[config.mk]
export PLATFORM = ihp-sg13g2
export DESIGN_NAME = uart_tx_arbiter
export DESIGN_NICKNAME = d
export VERILOG_FILES = /design/src/rtl/uart_ctrl_pkg.sv /design/src/rtl/uart_rr_picker.sv /design/src/rtl/uart_tx_arbiter.sv
export SDC_FILE = /design/constraint.sdc
export NUM_CORES = 1
export LEC_CHECK = 0
export ABC_AREA = 1
export BUFFER_PORTS_ARGS = -buffer_cell sg13g2_buf_2
export CAP_MARGIN = 20
export CELL_PAD_IN_SITES_DETAIL_PLACEMENT = 1
export CELL_PAD_IN_SITES_GLOBAL_PLACEMENT = 1
export CORE_MARGIN = 24
export CORE_UTILIZATION = 40
export DETAILED_ROUTE_END_ITERATION = 12
export PLACE_DENSITY_LB_ADDON = 0.1
export SLEW_MARGIN = 20
export SYNTH_ARGS = -nofsm -noshare
export SYNTH_HDL_FRONTEND = slang
export SYNTH_SLANG_ARGS = --single-unit
[constraint.sdc]
create_clock -name CLOCK_50 -period 3.6 [get_ports CLOCK_50]
set_clock_uncertainty 0.2 [all_clocks]
set_input_delay 0.72 -clock CLOCK_50 [delete_from_list [all_inputs] [get_ports CLOCK_50]]
set_output_delay 0.72 -clock CLOCK_50 [all_outputs]
set_load 0.01 [all_outputs]
[src/rtl/uart_ctrl_pkg.sv]
// Shared state encoding and constants for the UART transmit arbiter.
package uart_ctrl_pkg;

  localparam int BYTE_W    = 8;
  localparam int N_REQ_DEF = 4;

  typedef enum logic [1:0] {
    IDLE      = 2'd0,
    SEND      = 2'd1,
    WAIT_ACK  = 2'd2,
    WAIT_DONE = 2'd3
  } arb_state_e;

  // Bits needed for a counter holding 0..max_val; never narrower than one bit.
  function automatic int cnt_width(input int max_val);
    int w;
    w = $clog2(max_val + 1);
    return (w < 1) ? 1 : w;
  endfunction

endpackage

[src/rtl/uart_rr_picker.sv]
// Combinational round-robin picker: first set bit of req searching upward from ptr+1.
module uart_rr_picker
  import uart_ctrl_pkg::*;
#(
  parameter int N_REQ = N_REQ_DEF,
  parameter int PTR_W = $clog2(N_REQ)
) (
  input  logic [N_REQ-1:0] req,
  input  logic [PTR_W-1:0] ptr,
  output logic [N_REQ-1:0] win,
  output logic             any
);

  logic [PTR_W-1:0] cand;

  // Candidates visited in priority order; the last owner (ptr itself) comes last.
  always_comb begin
    win  = '0;
    any  = 1'b0;
    cand = '0;
    for (int k = 1; k <= N_REQ; k++) begin
      cand = PTR_W'((int'(ptr) + k) % N_REQ);
      for (int j = 0; j < N_REQ; j++) begin
        if (!any && req[j] && (cand == PTR_W'(j))) begin
          win[j] = 1'b1;
          any    = 1'b1;
        end
      end
    end
  end

endmodule

[src/rtl/uart_tx_arbiter.sv]
// Packet-level round-robin sharing of one UART transmitter among N_REQ byte streams,
// paced by the transmitter's busy flag, with an idle-timeout on stalled owners.
module uart_tx_arbiter
  import uart_ctrl_pkg::*;
#(
  parameter int N_REQ        = N_REQ_DEF,
  parameter int IDLE_TIMEOUT = 1024
) (
  input  logic                    CLOCK_50,
  input  logic                    rst,
  input  logic [N_REQ-1:0]        req_valid,
  input  logic [BYTE_W*N_REQ-1:0] req_data,
  input  logic [N_REQ-1:0]        req_last,
  output logic [N_REQ-1:0]        req_ready,
  output logic [N_REQ-1:0]        grant,
  output logic [N_REQ-1:0]        timeout_err,
  output logic                    tx_start,
  output logic [BYTE_W-1:0]       tx_data,
  input  logic                    tx_busy,
  output logic                    arb_busy
);

  localparam int               PTR_W   = $clog2(N_REQ);
  localparam int               CNT_W   = cnt_width(IDLE_TIMEOUT);
  localparam bit               TO_EN   = (IDLE_TIMEOUT > 0);
  localparam logic [CNT_W-1:0] CNT_MAX = '1;
  localparam logic [CNT_W-1:0] CNT_LIM = TO_EN ? CNT_W'(IDLE_TIMEOUT - 1) : '0;

  arb_state_e         state_q, state_d;
  logic [PTR_W-1:0]   rr_ptr_q, rr_ptr_d;
  logic [PTR_W-1:0]   owner_q, owner_d;
  logic [CNT_W-1:0]   cnt_q, cnt_d;
  logic               last_q, last_d;
  logic [N_REQ-1:0]   grant_q, grant_d;
  logic [N_REQ-1:0]   req_ready_q, req_ready_d;
  logic [N_REQ-1:0]   timeout_err_q, timeout_err_d;
  logic               tx_start_q, tx_start_d;
  logic [BYTE_W-1:0]  tx_data_q, tx_data_d;
  logic               arb_busy_q, arb_busy_d;

  logic [N_REQ-1:0]   pick_win;
  logic               pick_any;
  logic [PTR_W-1:0]   pick_idx;
  logic               own_valid;
  logic               own_last;
  logic [BYTE_W-1:0]  own_byte;

  uart_rr_picker #(
    .N_REQ (N_REQ),
    .PTR_W (PTR_W)
  ) u_picker (
    .req (req_valid),
    .ptr (rr_ptr_q),
    .win (pick_win),
    .any (pick_any)
  );

  always_comb begin
    pick_idx = '0;
    for (int j = 0; j < N_REQ; j++) begin
      if (pick_win[j]) pick_idx = PTR_W'(j);
    end
  end

  // Only the current owner's slice is ever looked at while a grant is held.
  always_comb begin
    own_valid = 1'b0;
    own_last  = 1'b0;
    own_byte  = '0;
    for (int j = 0; j < N_REQ; j++) begin
      if (owner_q == PTR_W'(j)) begin
        own_valid = req_valid[j];
        own_last  = req_last[j];
        own_byte  = req_data[j*BYTE_W +: BYTE_W];
      end
    end
  end

  always_comb begin
    state_d       = state_q;
    rr_ptr_d      = rr_ptr_q;
    owner_d       = owner_q;
    cnt_d         = cnt_q;
    last_d        = last_q;
    grant_d       = grant_q;
    tx_data_d     = tx_data_q;
    req_ready_d   = '0;
    timeout_err_d = '0;
    tx_start_d    = 1'b0;

    case (state_q)
      IDLE: begin
        if (pick_any) begin
          grant_d = pick_win;
          owner_d = pick_idx;
          cnt_d   = '0;
          state_d = SEND;
        end
      end

      SEND: begin
        // An offered byte wins over an expiring timeout in the same cycle.
        if (own_valid && !tx_busy) begin
          tx_data_d   = own_byte;
          last_d      = own_last;
          tx_start_d  = 1'b1;
          req_ready_d = grant_q;
          state_d     = WAIT_ACK;
        end else if (TO_EN && (cnt_q == CNT_LIM)) begin
          timeout_err_d = grant_q;
          grant_d       = '0;
          rr_ptr_d      = owner_q;
          state_d       = IDLE;
        end else if (!own_valid && (cnt_q != CNT_MAX)) begin
          cnt_d = cnt_q + 1'b1;
        end
      end

      WAIT_ACK: begin
        if (tx_busy) state_d = WAIT_DONE;
      end

      WAIT_DONE: begin
        if (!tx_busy) begin
          if (last_q) begin
            grant_d  = '0;
            rr_ptr_d = owner_q;
            state_d  = IDLE;
          end else begin
            cnt_d   = '0;
            state_d = SEND;
          end
        end
      end

      default: state_d = IDLE;
    endcase

    arb_busy_d = (state_d != IDLE);
  end

  always_ff @(posedge CLOCK_50 or negedge rst) begin
    if (!rst) begin
      state_q       <= IDLE;
      rr_ptr_q      <= PTR_W'(N_REQ - 1);
      owner_q       <= '0;
      cnt_q         <= '0;
      last_q        <= 1'b0;
      grant_q       <= '0;
      req_ready_q   <= '0;
      timeout_err_q <= '0;
      tx_start_q    <= 1'b0;
      tx_data_q     <= '0;
      arb_busy_q    <= 1'b0;
    end else begin
      state_q       <= state_d;
      rr_ptr_q      <= rr_ptr_d;
      owner_q       <= owner_d;
      cnt_q         <= cnt_d;
      last_q        <= last_d;
      grant_q       <= grant_d;
      req_ready_q   <= req_ready_d;
      timeout_err_q <= timeout_err_d;
      tx_start_q    <= tx_start_d;
      tx_data_q     <= tx_data_d;
      arb_busy_q    <= arb_busy_d;
    end
  end

  assign req_ready   = req_ready_q;
  assign grant       = grant_q;
  assign timeout_err = timeout_err_q;
  assign tx_start    = tx_start_q;
  assign tx_data     = tx_data_q;
  assign arb_busy    = arb_busy_q;

endmodule

# After elaboration in Yosys (flattened, before gate mapping)
# Index checks and enable logic that the tools add are counted.
# word_totals
register_bits	40
inputBits	43
elab_cells	186
# classes
addsub	5
n_eq_ne	28
mux	78
reduce_logical	64
# ops
cell	n
two-way mux 11 bit	6
two-way mux 1 bit	43
two-way mux 4 bit	10
logical AND 1 bit	33
one-hot mux 11 bit (3 select lines)	1
two-way mux 8 bit	4
== test 2 bit (second input constant)	12
two-way mux 2 bit	11
zero test 1 bit	17
inequality test 2 bit (second input constant)	8
== test 2 x 1 -> 1 bit (second input constant)	6
zero test 2 bit	6
one-hot mux 4 bit (3 select lines)	1
adder 11 x 1 -> 11 bit (second input constant)	1
== test 11 x 10 -> 1 bit (second input constant)	1
inequality test 11 bit (second input constant)	1
one-hot mux 2 bit (4 select lines)	1
AND reduction 7 bit	1
AND reduction 6 bit	1
AND reduction 5 bit	1
adder 2 x 1 -> 2 bit (second input constant)	2
adder 2 bit (second input constant)	2
one-hot mux 2 bit (2 select lines)	1
AND reduction 2 bit	2
2 further kinds	3

# Longest topological paths before layout
# Gate-level depths: netlist of the first run.
# depth
word_depth	67
depth_mapped	15
ltp_nobuf	15

# By module
# A second synthesis of the first run with hierarchy kept.
# hier_totals
cells_unflattened	305
hier_area_um2	4352.0
# by_module_without_submodules
mod	n_inst	cells_per_inst	area_each_um2	seq_area_each_um2
uart_tx_arbiter	1	253	3894.8	1959.6
uart_rr_picker	1	52	457.2	0.0

# Worst setup path after synthesis of the first run
# Ideal clock, no wire load.
# synth_path
kind	input port to flip-flop
startpoint	input req_valid[1]
endpoint	register cnt_q[9]
setup_ns	0.120
t_arrival_ns	1.967
path_slack_ns	1.312
cell_stages	12
cell_sequence	nand3_1 > nand2_2 > nor2_2 > nand4_1 > nor3_2 > nand4_1 > nor3_2 > nand4_1 > nand3_1 > buf_8 > nand2_2 > nand2_2
# synth_between
elab_chain_len	61
# synth_rtl
item	line_no	text
start: declaration	uart_tx_arbiter.sv:11	input logic [N_REQ-1:0] req_valid,
logical AND 1 bit (2 in a row)	uart_rr_picker.sv:24	if (!any && req[j] && (cand == PTR_W'(j))) begin
two-way mux 1 bit	uart_rr_picker.sv:24	
zero test 1 bit	uart_rr_picker.sv:24	
logical AND 1 bit (2 in a row)	uart_rr_picker.sv:24	
two-way mux 1 bit	uart_rr_picker.sv:24	
zero test 1 bit	uart_rr_picker.sv:24	
logical AND 1 bit (2 in a row)	uart_rr_picker.sv:24	
two-way mux 1 bit	uart_rr_picker.sv:24	
[... 40 more ...]	--	
zero test 1 bit	uart_rr_picker.sv:24	
logical AND 1 bit (2 in a row)	uart_rr_picker.sv:24	
two-way mux 1 bit	uart_rr_picker.sv:24	
zero test 1 bit	uart_rr_picker.sv:24	
logical AND 1 bit (2 in a row)	uart_rr_picker.sv:24	
two-way mux 1 bit	uart_rr_picker.sv:24	
inequality test 2 bit (no line)	--	
AND reduction 7 bit (no line) (*)	--	
end signal: assignment	uart_tx_arbiter.sv:159	cnt_q <= cnt_d;
end: declaration	uart_tx_arbiter.sv:32	logic [CNT_W-1:0] cnt_q, cnt_d;
# Mark *: on every way between the ends. The rest lies on a longest branch, timed or not.
# A chain may end at the register's enable or synchronous reset.

# Final worst setup path of the first run
# layout_path
startpoint	input req_valid[1]
endpoint	register cnt_q[2]
# Same word-level chain as after synthesis.

==> results of run 1 <==
[final timing paths]
path	endpoint	startpoint
max in group asynchronous	cnt_q[5]	rst
max reg2reg	cnt_q[2]	rr_ptr_q[0]
min in group asynchronous	tx_data[2]	rst
min	cnt_q[10]	cnt_q[10]
min reg2reg	cnt_q[10]	cnt_q[10]
max	cnt_q[2]	req_valid[1]
[power breakdown]
| part | switching [W] | internal [W] |
|---|---|---|
| sequential | 0.0000525 | 0.000760 |
| combinational | 0.000379 | 0.000211 |
| clock | 0.0000957 | 0.0000915 |
[final cells by class]
type	instances	area [sq um]	share of cell area [%]
sequential	40	1960	40.4
multi-input combinational	201	1890	39.0
timing repair buffer	82	711	14.7
inverter	27	154	3.18
clock buffer	9	131	2.70
[metal layers]
metal | vias up | routed length (microns)
Metal3 | 35 | 3920
Metal2 | 1014 | 5650
Metal1 | 1152 | -
Metal4 | 0 | 153
Metal5 | - | 0
[registers in the layout (all words and copies together), names as in the netlist]
register / cells
last_q: 1
cnt_q: 11
req_ready: 4
owner_q: 2
tx_start: 1
grant: 4
rr_ptr_q: 2
tx_data: 8
arb_busy: 1
state_q: 2
timeout_err: 4
[cell usage in the layout (no fill, tap or decap), types with 6 or more instances in the layout]
| master | n |
|---|---|
| sg13g2_a21o_1 | 8 |
| sg13g2_a21oi_1 | 10 |
| sg13g2_a22oi_1 | 20 |
| sg13g2_buf_1 | 18 |
| sg13g2_buf_2 | 64 |
| sg13g2_buf_4 | 9 |
| sg13g2_dfrbpq_1 | 40 |
| sg13g2_inv_1 | 25 |
| sg13g2_nand2_1 | 31 |
| sg13g2_nand2_2 | 22 |
| sg13g2_nand3_1 | 17 |
| sg13g2_nand4_1 | 16 |
| sg13g2_nor2_1 | 29 |
| sg13g2_nor2b_1 | 7 |
| sg13g2_nor3_1 | 19 |
| sg13g2_o21ai_1 | 6 |
[stage by stage]
stage	instances	setup slack, ns	hold slack (ns)	util (%)	power [W]
after CTS	359	0.763	0.0841	48.7	0.00161
after detailed placement	350	0.519	0.0702	47.4	0.00142
after floorplan	276	1.31	0.0573	-	0.00124
after global placement	350	0.694	0.0696	47.4	0.00141
final	359	0.763	0.0797	48.7	0.00159
after global routing	359	0.486	0.107	48.7	0.00171
[worst max-delay path, cell delays in order]
cell            delay, ns
sg13g2_buf_2         0.09
sg13g2_nand3_1       0.08
sg13g2_nand2_2       0.07
sg13g2_nor2_2        0.09
sg13g2_nand4_1       0.19
sg13g2_nor3_2        0.17
sg13g2_nand4_1       0.23
sg13g2_nor3_2        0.19
sg13g2_nand4_1       0.31
sg13g2_nand3_1       0.28
sg13g2_buf_1         0.21
sg13g2_nand2_2       0.08
sg13g2_nand2_2       0.03
[cell families after synthesis]
logic type	Yosys count	synth area share, %
AND/OR/NAND/NOR	156	34.2
buffers and inverters	35	6.65
AO/OA/AOI/OAI	45	11.6
flip-flops	40	47.5
==> Flow_metrics.wiki, run 1 <==
{| class="wikitable"
! Metric !! Value
|-
| Run status || finished, final reports clean
|-
| Residual antenna-violating net count after detailed routing || 0
|-
| Global-route wire length before repair || around 15000 microns
|-
| Depth of the most critical reg-to-reg path || 14
|-
| Peak ir drop on the vdd network || 2.49 mV
|-
| Cell area after layout || a little under 5000 sq um
|-
| Slew @ Worst Pin || 0.357 ns
|-
| Routing usage on Metal2 || between 10% and 20%
|-
| Initial core utilization || 41.4%
|-
| CP Data Required Time || about 3.5 ns
|-
| Die area || 22400 sq um
|-
| Final Hold Fails || 0
|-
| Largest net degree at the start of global routing || 9
|-
| Synthesis-to-layout area growth || 17.5%
|-
| Grt total ovfl || 0
|-
| Worst-case clock buffer depth || 2
|-
| Antenna violations before repair || 0
|-
| Flop and latch count out of synthesis || 40
|-
| Crit share post-route || around 79%
|-
| CTS Hold Bufs || 0
|-
| Leakage power || around 310 nW
|-
| Gp weighted congestion || around 0.52
|-
| Accumulated negative setup slack || 0 ns
|-
| Reg2reg setup slack || 0.88 ns
|-
| Core area || between 9000 and 10000 sq um
|-
| Total iterations of the first detailed-routing run || 4
|-
| Placement Rows || 26
|-
| Sort of element at the start of the critical path || primary input
|-
| Final critical path time including I/O delays and setup || between 2 and 3 ns
|-
| Top cells by area in the synthesized netlist || sg13g2_dfrbpq_1 48%, sg13g2_nand2_2 5.8%, sg13g2_nand2_1 5.5%
|-
| Top cell types by occurrence after synthesis || 40 x sg13g2_dfrbpq_1, 31 x sg13g2_nand2_1, 29 x sg13g2_nor2_1, 25 x sg13g2_inv_1, 22 x sg13g2_nand2_2
|-
| Number of global-route vias before repair || 2332
|-
| Most common cell in the netlist || sg13g2_dfrbpq_1
|-
| CTS tree || done
|-
| Post-CTS Repair Setup Buffers || 0
|-
| Cell type with the largest total area after synthesis || sg13g2_dfrbpq_1
|-
| CTS Root Cell || sg13g2_buf_4
|-
| Post-synthesis instance area || 4120 sq um
|-
| Clk slew on worst S/H paths || 0.04 ns
|-
| Well-Tap Cells || 0
|-
| Total setup violations reported at the end of the flow || 0
|-
| Headroom to the max-slew limit || 85.7%
|-
| Worst Hold Path Cells || 1
|-
| Drt drc || 0
|-
| Chip width || 150 microns
|-
| Max frequency || between 300 and 400 MHz
|-
| Total of warnings raised by yosys || 1
|-
| Final-stage net count || roughly 400
|-
| Hold Path Class || flip-flop to flip-flop
|-
| Ys flop type || sg13g2_dfrbpq_1
|-
| Post-Syn Instances || 276
|-
| Via count normalized by instance count || 6.13
|-
| Crit-path max FO || 7
|-
| Worst-skew pair later-pin latency || 0.23 ns
|-
| Vertical die dimension || around 150 microns
|-
| Metal3 track demand over resource || 8.83%
|-
| Total global-route track usage || 6.18%
|-
| Total placed instance area || 4710 sq um
|-
| Fraction of Metal4 tracks used by global routing || 0%
|-
| Number of max-capacitance violations reported || 0
|-
| TritonCTS Buffers || 9
|-
| Power Dens Cells || 328 nW/um^2
|-
| Max-fanout violation count || 0
|-
| Number of gates resized after CTS || 0
|-
| Unrepaired setup endpoints after global routing || false
|-
| Port Buffers || 64
|-
| WS Path Type || primary input to flip-flop
|-
| Cell variety after synth || 26
|-
| Post-synth net total || 319
|-
| Via count || 2201
|-
| Sort of element at the end of the critical path || flip-flop
|-
| Arrival @ worst endpoint || 2.74 ns
|-
| Number of fill cells || between 700 and 800
|-
| Number of max-slew violations in the final report || 0
|-
| Number of antenna cells inserted || 0
|-
| Max H-tree Level || 3
|-
| Mean cell area of the mapped netlist || 14.9 sq um
|-
| Area share of the largest cell type after synthesis || about 48%
|-
| Top-level I/O count || 65
|-
| Sequential element share of the synthesized area || ~48%
|-
| DRC marker count from the first detailed-route iteration || 153
|-
| Placed wire-length estimate after detailed placement || 7830 microns
|-
| Fraction of final layout cells with drive strength greater than 1 || between 20% and 30%
|-
| Count of clock tree sinks || 40
|-
| Grt peak-use layer || Metal2
|-
| Total wire length || 9720 microns
|-
| Mean routed wirelength per cell || 27.1 microns
|}
Power figures use the tool's default switching activity.
==> run 2: changes to the inputs <==
Settings changed: CORE_UTILIZATION 40 to 37.
Clock period 3.6 ns to 2.6 ns, I/O delays scaled along.
==> Flow_metrics.wiki, run 2 (same netlist as run 1, synthesis figures left out) <==
{| class="wikitable"
! Metric !! Value
|-
| Global-route wire length before repair || 15000 microns
|-
| Well-Tap Cells || 0
|-
| Fraction of final layout cells with drive strength greater than 1 || 29.6%
|-
| Total global-route track usage || 5.63%
|-
| Critical path capture point || cnt_q[1]
|-
| Grt total ovfl || 0
|-
| Top-level I/O count || 65
|-
| Count of clock tree sinks || 40
|-
| Reg2reg setup slack || about 0.38 ns
|-
| CTS Root Cell || sg13g2_buf_4
|-
| Final critical path time including I/O delays and setup || 2.25 ns
|-
| Depth of the most critical reg-to-reg path || 13
|-
| Most frequent standard cell in the layout excluding fill and tap cells || sg13g2_buf_2
|-
| Peak ir drop on the vdd network || 3.37 mV
|-
| Antenna violations before repair || 0
|-
| Sort of element at the start of the critical path || primary input
|-
| Number of gates resized after CTS || 0
|-
| DRC marker count from the first detailed-route iteration || roughly 100
|-
| Gp weighted congestion || 0.507
|-
| Synthesis-to-layout area growth || 18.2%
|-
| CP Data Required Time || 2.51 ns
|-
| Crit-path max FO || 8
|-
| Worst slack at placement || 0.111 ns
|-
| Post-CTS Repair Setup Buffers || 0
|-
| Worst-skew pair later-pin latency || 0.22 ns
|-
| Port Buffers || 64
|-
| Worst hold margin || between 0.08 and 0.09 ns
|-
| TritonCTS Buffers || 9
|-
| Launching instance or port of the critical path || req_valid[1]
|-
| Crit share post-route || between 80 and 90%
|-
| Flip-flop count of the largest register after layout || 11
|-
| Final worst setup slack || 0.352 ns
|-
| Final-stage net count || 407
|-
| Leakage power || ~360 nW
|-
| Max frequency || 445 MHz
|-
| Accumulated negative setup slack || 0 ns
|-
| Number of global-route vias before repair || about 2.2k
|-
| WS Path Type || primary input to flip-flop
|-
| Number of max-slew violations in the final report || 0
|-
| Via count normalized by instance count || 6.09
|-
| Mean routed wirelength per cell || approximately 27 microns
|-
| Drt drc || 0
|-
| Total iterations of the first detailed-routing run || 5
|-
| Capture point of the worst reg-to-reg path || cnt_q[1]
|-
| Arrival @ worst endpoint || 2.16 ns
|-
| Final Hold Fails || 0
|-
| Max H-tree Level || 3
|-
| Initial core utilization || about two fifths
|-
| Largest net degree at the start of global routing || 9
|-
| Placed wire-length estimate after detailed placement || 7990 microns
|-
| Unrepaired setup endpoints after global routing || false
|-
| Sum of internal, switching and leakage power || between 0.002 and 0.0025 W
|-
| Total setup violations reported at the end of the flow || 0
|-
| Run status || finished, final reports clean
|-
| Placement Rows || 27
|-
| Chip width || 154 microns
|-
| Hold Path Class || flip-flop to flip-flop
|-
| Number of max-capacitance violations reported || 0
|-
| Residual antenna-violating net count after detailed routing || 0
|-
| Largest Register || cnt_q
|-
| Via count || 2204
|-
| Clk slew on worst S/H paths || 0.04 ns
|-
| Vertical die dimension || 154 microns
|-
| CTS tree || done
|-
| Headroom to the max-slew limit || between 80% and 90%
|-
| Commonest cells after routing, fill and taps aside || 67 x sg13g2_buf_2, 40 x sg13g2_dfrbpq_1, 31 x sg13g2_nand2_1
|-
| Core area || 10700 sq um
|-
| Sort of element at the end of the critical path || flip-flop
|-
| Reg-to-reg critical path startpoint || rr_ptr_q[0]
|-
| Max-fanout violation count || 0
|-
| Number of antenna cells inserted || 0
|-
| CTS Hold Bufs || 0
|-
| Power Dens Cells || 457 nW/um^2
|-
| Worst-case clock buffer depth || 2
|-
| Die area || around 24000 sq um
|-
| Total wire length || just under 10000 microns
|-
| Slew @ Worst Pin || 0.325 ns
|}
[run 2: metal layers]
| layer | vias to the layer above | part of all wire, % | wire length [microns] | track usage, % |
|---|---|---|---|---|
| Metal1 | 1164 | - | - | - |
| Metal2 | 1006 | 59 | 5760 | 15.5 |
| Metal3 | 34 | 39 | 3820 | 7.93 |
| Metal4 | 0 | 1.6 | 155 | 0 |
| Metal5 | - | 0 | 0 | 0 |
[run 2: area by class of cell]
type	count	area [sq um]
fill	779	5860
sequential	40	1960
multi-input combinational	201	1890
timing repair buffer	85	738
inverter	27	154
clock buffer	9	131
[run 2: worst max-delay path, stage by stage]
cell and delay, ns:
sg13g2_buf_2 0.10, sg13g2_nand3_1 0.09, sg13g2_nand2_2 0.06, sg13g2_nor2_2 0.09
sg13g2_nand4_1 0.18, sg13g2_nor3_2 0.17, sg13g2_nand4_1 0.21, sg13g2_nor3_2 0.16
sg13g2_nand4_1 0.18, sg13g2_buf_1 0.14, sg13g2_buf_2 0.13, sg13g2_nand4_1 0.07
sg13g2_nand2_2 0.06
[run 2: power breakdown]
part / internal [W] / switching (W) / total [W]
Clock: 0.000127 / 0.000139 / 0.000267
Sequential: 0.00105 / 0.0000760 / 0.00113
Combinational: 0.000303 / 0.000530 / 0.000833
[run 2: worst min path at each step]
stage | startpoint | end | cells after the start | slack [ns]
after floorplan | cnt_q[10] | cnt_q[10] | 1 | 0.06
after global routing | cnt_q[10] | cnt_q[10] | 1 | 0.10
final | cnt_q[10] | cnt_q[10] | 1 | 0.08
after detailed placement | cnt_q[10] | cnt_q[10] | 1 | 0.07
after global placement | cnt_q[10] | cnt_q[10] | 1 | 0.07
after CTS | cnt_q[10] | cnt_q[10] | 1 | 0.08
[run 2: through the flow]
step                      instances  util (%)  instance area [sq um]
after floorplan                 276         -                   4120
after global placement          353      44.2                   4740
after detailed placement        353      44.2                   4740
after CTS                       362      45.4                   4870
after global routing            362      45.4                   4870
final                           362      45.4                   4870
==> run 3: changes to the inputs <==
Settings changed: ABC_AREA 1 to 0, CORE_UTILIZATION 37 to 38.
==> Flow_metrics.wiki, run 3 <==
{| class="wikitable"
! Metric !! Value
|-
| Run status || finished, final reports clean
|-
| Cell area after layout || 4550 sq um
|-
| Max-fanout violation count || 0
|-
| Via count || 1671
|-
| CTS tree || done
|-
| Synthesis-to-layout area growth || 19.1%
|-
| Hold Path Class || flip-flop to flip-flop
|-
| Total wire length || between 8000 and 9000 microns
|-
| WS Path Type || primary input to flip-flop
|-
| Chip width || 148 microns
|-
| Fraction of final layout cells with drive strength greater than 1 || 29.1%
|-
| Total global-route track usage || 5.36%
|-
| Mean routed wirelength per cell || 29.5 microns
|-
| Ys flop type || sg13g2_dfrbpq_1
|-
| Mean cell area of the mapped netlist || about 20 sq um
|-
| Well-Tap Cells || 0
|-
| Gp weighted congestion || 0.570
|-
| Flop and latch count out of synthesis || 40
|-
| Grt total ovfl || 0
|-
| Die area || around 22000 sq um
|-
| Commonest cells after routing, fill and taps aside || 64 x sg13g2_buf_2, 40 x sg13g2_dfrbpq_1, 21 x sg13g2_o21ai_1
|-
| Internal power || roughly 0.0016 W
|-
| CTS Hold Bufs || 0
|-
| Worst hold margin || 0.0895 ns
|-
| Number of max-capacitance violations reported || 0
|-
| Via count normalized by instance count || just over 6
|-
| Final core area utilization || ~48%
|-
| Number of max-slew violations in the final report || 0
|-
| Post-Syn Instances || 196
|-
| Largest net degree at the start of global routing || 9
|-
| Cell variety after synth || 29
|-
| Leakage power || 307 nW
|-
| Worst-skew pair later-pin latency || 0.23 ns
|-
| Clk slew on worst S/H paths || 0.04 ns
|-
| Clk network pwr share || 12.0%
|-
| DRC marker count from the first detailed-route iteration || 92
|-
| Arrival @ worst endpoint || 1.44 ns
|-
| Net switching component of the power || around 0.00055 W
|-
| Area share of the largest cell type after synthesis || 51.3%
|-
| CTS Root Cell || sg13g2_buf_4
|-
| Top-level I/O count || 65
|-
| Max frequency || 647 MHz
|-
| Unrepaired setup endpoints after global routing || false
|-
| Initial core utilization || 40.5%
|-
| Total placed instance area || 4420 sq um
|-
| Sequential element share of the synthesized area || 51.3%
|-
| TritonCTS Buffers || 9
|-
| Drt drc || 0
|-
| Top cells by area in the synthesized netlist || sg13g2_dfrbpq_1 51%, sg13g2_mux4_1 10%, sg13g2_mux2_1 5.7%
|-
| Depth of the most critical reg-to-reg path || 6
|-
| Power Dens Cells || between 400 and 500 nW/um^2
|-
| Flip-flop count of the largest register after layout || 11
|-
| Post-CTS Repair Setup Buffers || 0
|-
| Number of global-route vias before repair || 1946
|-
| Top cell types by occurrence after synthesis || 40 x sg13g2_dfrbpq_1, 21 x sg13g2_o21ai_1, 18 x sg13g2_and2_1, 12 x sg13g2_a21oi_1, 12 x sg13g2_mux2_1
|-
| Largest Register || cnt_q
|-
| Headroom to the max-slew limit || 84.2%
|-
| Slew @ Worst Pin || 0.397 ns
|-
| Total iterations of the first detailed-routing run || 4
|-
| Reg2reg setup slack || between 1 and 1.5 ns
|-
| Sort of element at the start of the critical path || primary input
|-
| Final Hold Fails || 0
|-
| Total setup violations reported at the end of the flow || 0
|-
| Fin cells || 275
|-
| Core area || 9430 sq um
|-
| Final-stage net count || 320
|-
| Number of instances in the placed design || 266
|-
| Fraction of power consumed by combinational cells || about 33%
|-
| Crit-path max FO || 7
|-
| Total of warnings raised by yosys || 1
|-
| Part of the total power dissipated in sequential elements || 55.1%
|-
| Accumulated negative setup slack || 0 ns
|-
| Cell type with the largest total area after synthesis || sg13g2_dfrbpq_1
|-
| Count of clock tree sinks || 40
|-
| Peak ir drop on the vdd network || 3.92 mV
|-
| Vertical die dimension || ~150 microns
|-
| CP Data Required Time || 2.50 ns
|-
| Worst Hold Path Cells || 1
|-
| Placement Rows || 25
|-
| Switching power share of the total || about a quarter
|-
| Most frequent standard cell in the layout excluding fill and tap cells || sg13g2_buf_2
|-
| Global-route wire length before repair || 12800 microns
|-
| Max H-tree Level || 3
|-
| Antenna violations before repair || 0
|-
| Post-synth net total || 239
|-
| Residual antenna-violating net count after detailed routing || 0
|-
| Port Buffers || 64
|-
| Sort of element at the end of the critical path || flip-flop
|-
| Most common cell in the netlist || sg13g2_dfrbpq_1
|-
| Number of gates resized after CTS || 0
|-
| Post-synthesis instance area || 3820 sq um
|-
| Final critical path time including I/O delays and setup || 1.55 ns
|-
| Number of antenna cells inserted || 0
|-
| Placed wire-length estimate after detailed placement || 6560 microns
|-
| Worst-case clock buffer depth || 2
|-
| Crit share post-route || 59.5%
|}
==> run 3: changes by cell type after synthesis, sizes merged, moves of 16 or more <==
cell   before  now
inv        27    9
and2        2   18
nand2      53    5
a22oi      20    4
nor3       21    2
nor2       34   10
==> run 3: layout make-up <==
type	instances	area, sq um
inverter	9	49.0
clock buffer	9	131
multi-input combinational	141	1750
sequential	40	1960
timing repair buffer	76	668
fill	644	4880
==> run 3: routing by layer <==
metal	track usage (%)	wire (microns)	vias up
Metal1	-	-	904
Metal2	12.2	4020	761
Metal3	9.49	4070	6
Metal4	0	18	0
Metal5	0	0	-
==> run 3: worst paths after layout <==
path,endpoint,from
worst min-delay path,cnt_q[10],cnt_q[10]
min in group asynchronous,grant[0],rst
worst max-delay path,cnt_q[5],req_valid[1]
worst min register to register,cnt_q[10],cnt_q[10]
worst max register to register,grant[3],owner_q[1]
max in group asynchronous,tx_data[3],rst
==> run 3: critical path: stages <==
cell            delay, ns
sg13g2_buf_2         0.09
sg13g2_or4_1         0.25
sg13g2_a22oi_1       0.18
sg13g2_nor2b_2       0.24
sg13g2_a22oi_1       0.11
sg13g2_o21ai_1       0.05
==> run 3: per-stage QoR <==
step / power, W / setup WS (ns)
finish: 0.00213 / 1.05
global route: 0.00227 / 0.959
CTS: 0.00216 / 1.04
detailed placement: 0.00191 / 0.804
global placement: 0.00190 / 0.799
floorplan: 0.00168 / 1.09
==> run 3: logic make-up (layout without fill, tap and decap cells) <==
group	after synthesis	after routing	share of synthesized area, %
AOI/OAI and AO/OA	43	43	11.0
muxes	22	22	15.7
DFF	40	40	51.3
buffers and inverters	15	94	3.04
and+or+nand+nor	76	76	19.1
==> run 3: power by group through the flow <==
stage / clock network [W] / logic, W / registers (W)
2_1_floorplan: 0 / 0.000505 / 0.00117
3_3_place_gp: 0 / 0.000708 / 0.00119
3_5_place_dp: 0 / 0.000717 / 0.00119
4_1_cts: 0.000266 / 0.000716 / 0.00118
5_1_grt: 0.000289 / 0.000779 / 0.00120
6_report: 0.000255 / 0.000702 / 0.00118
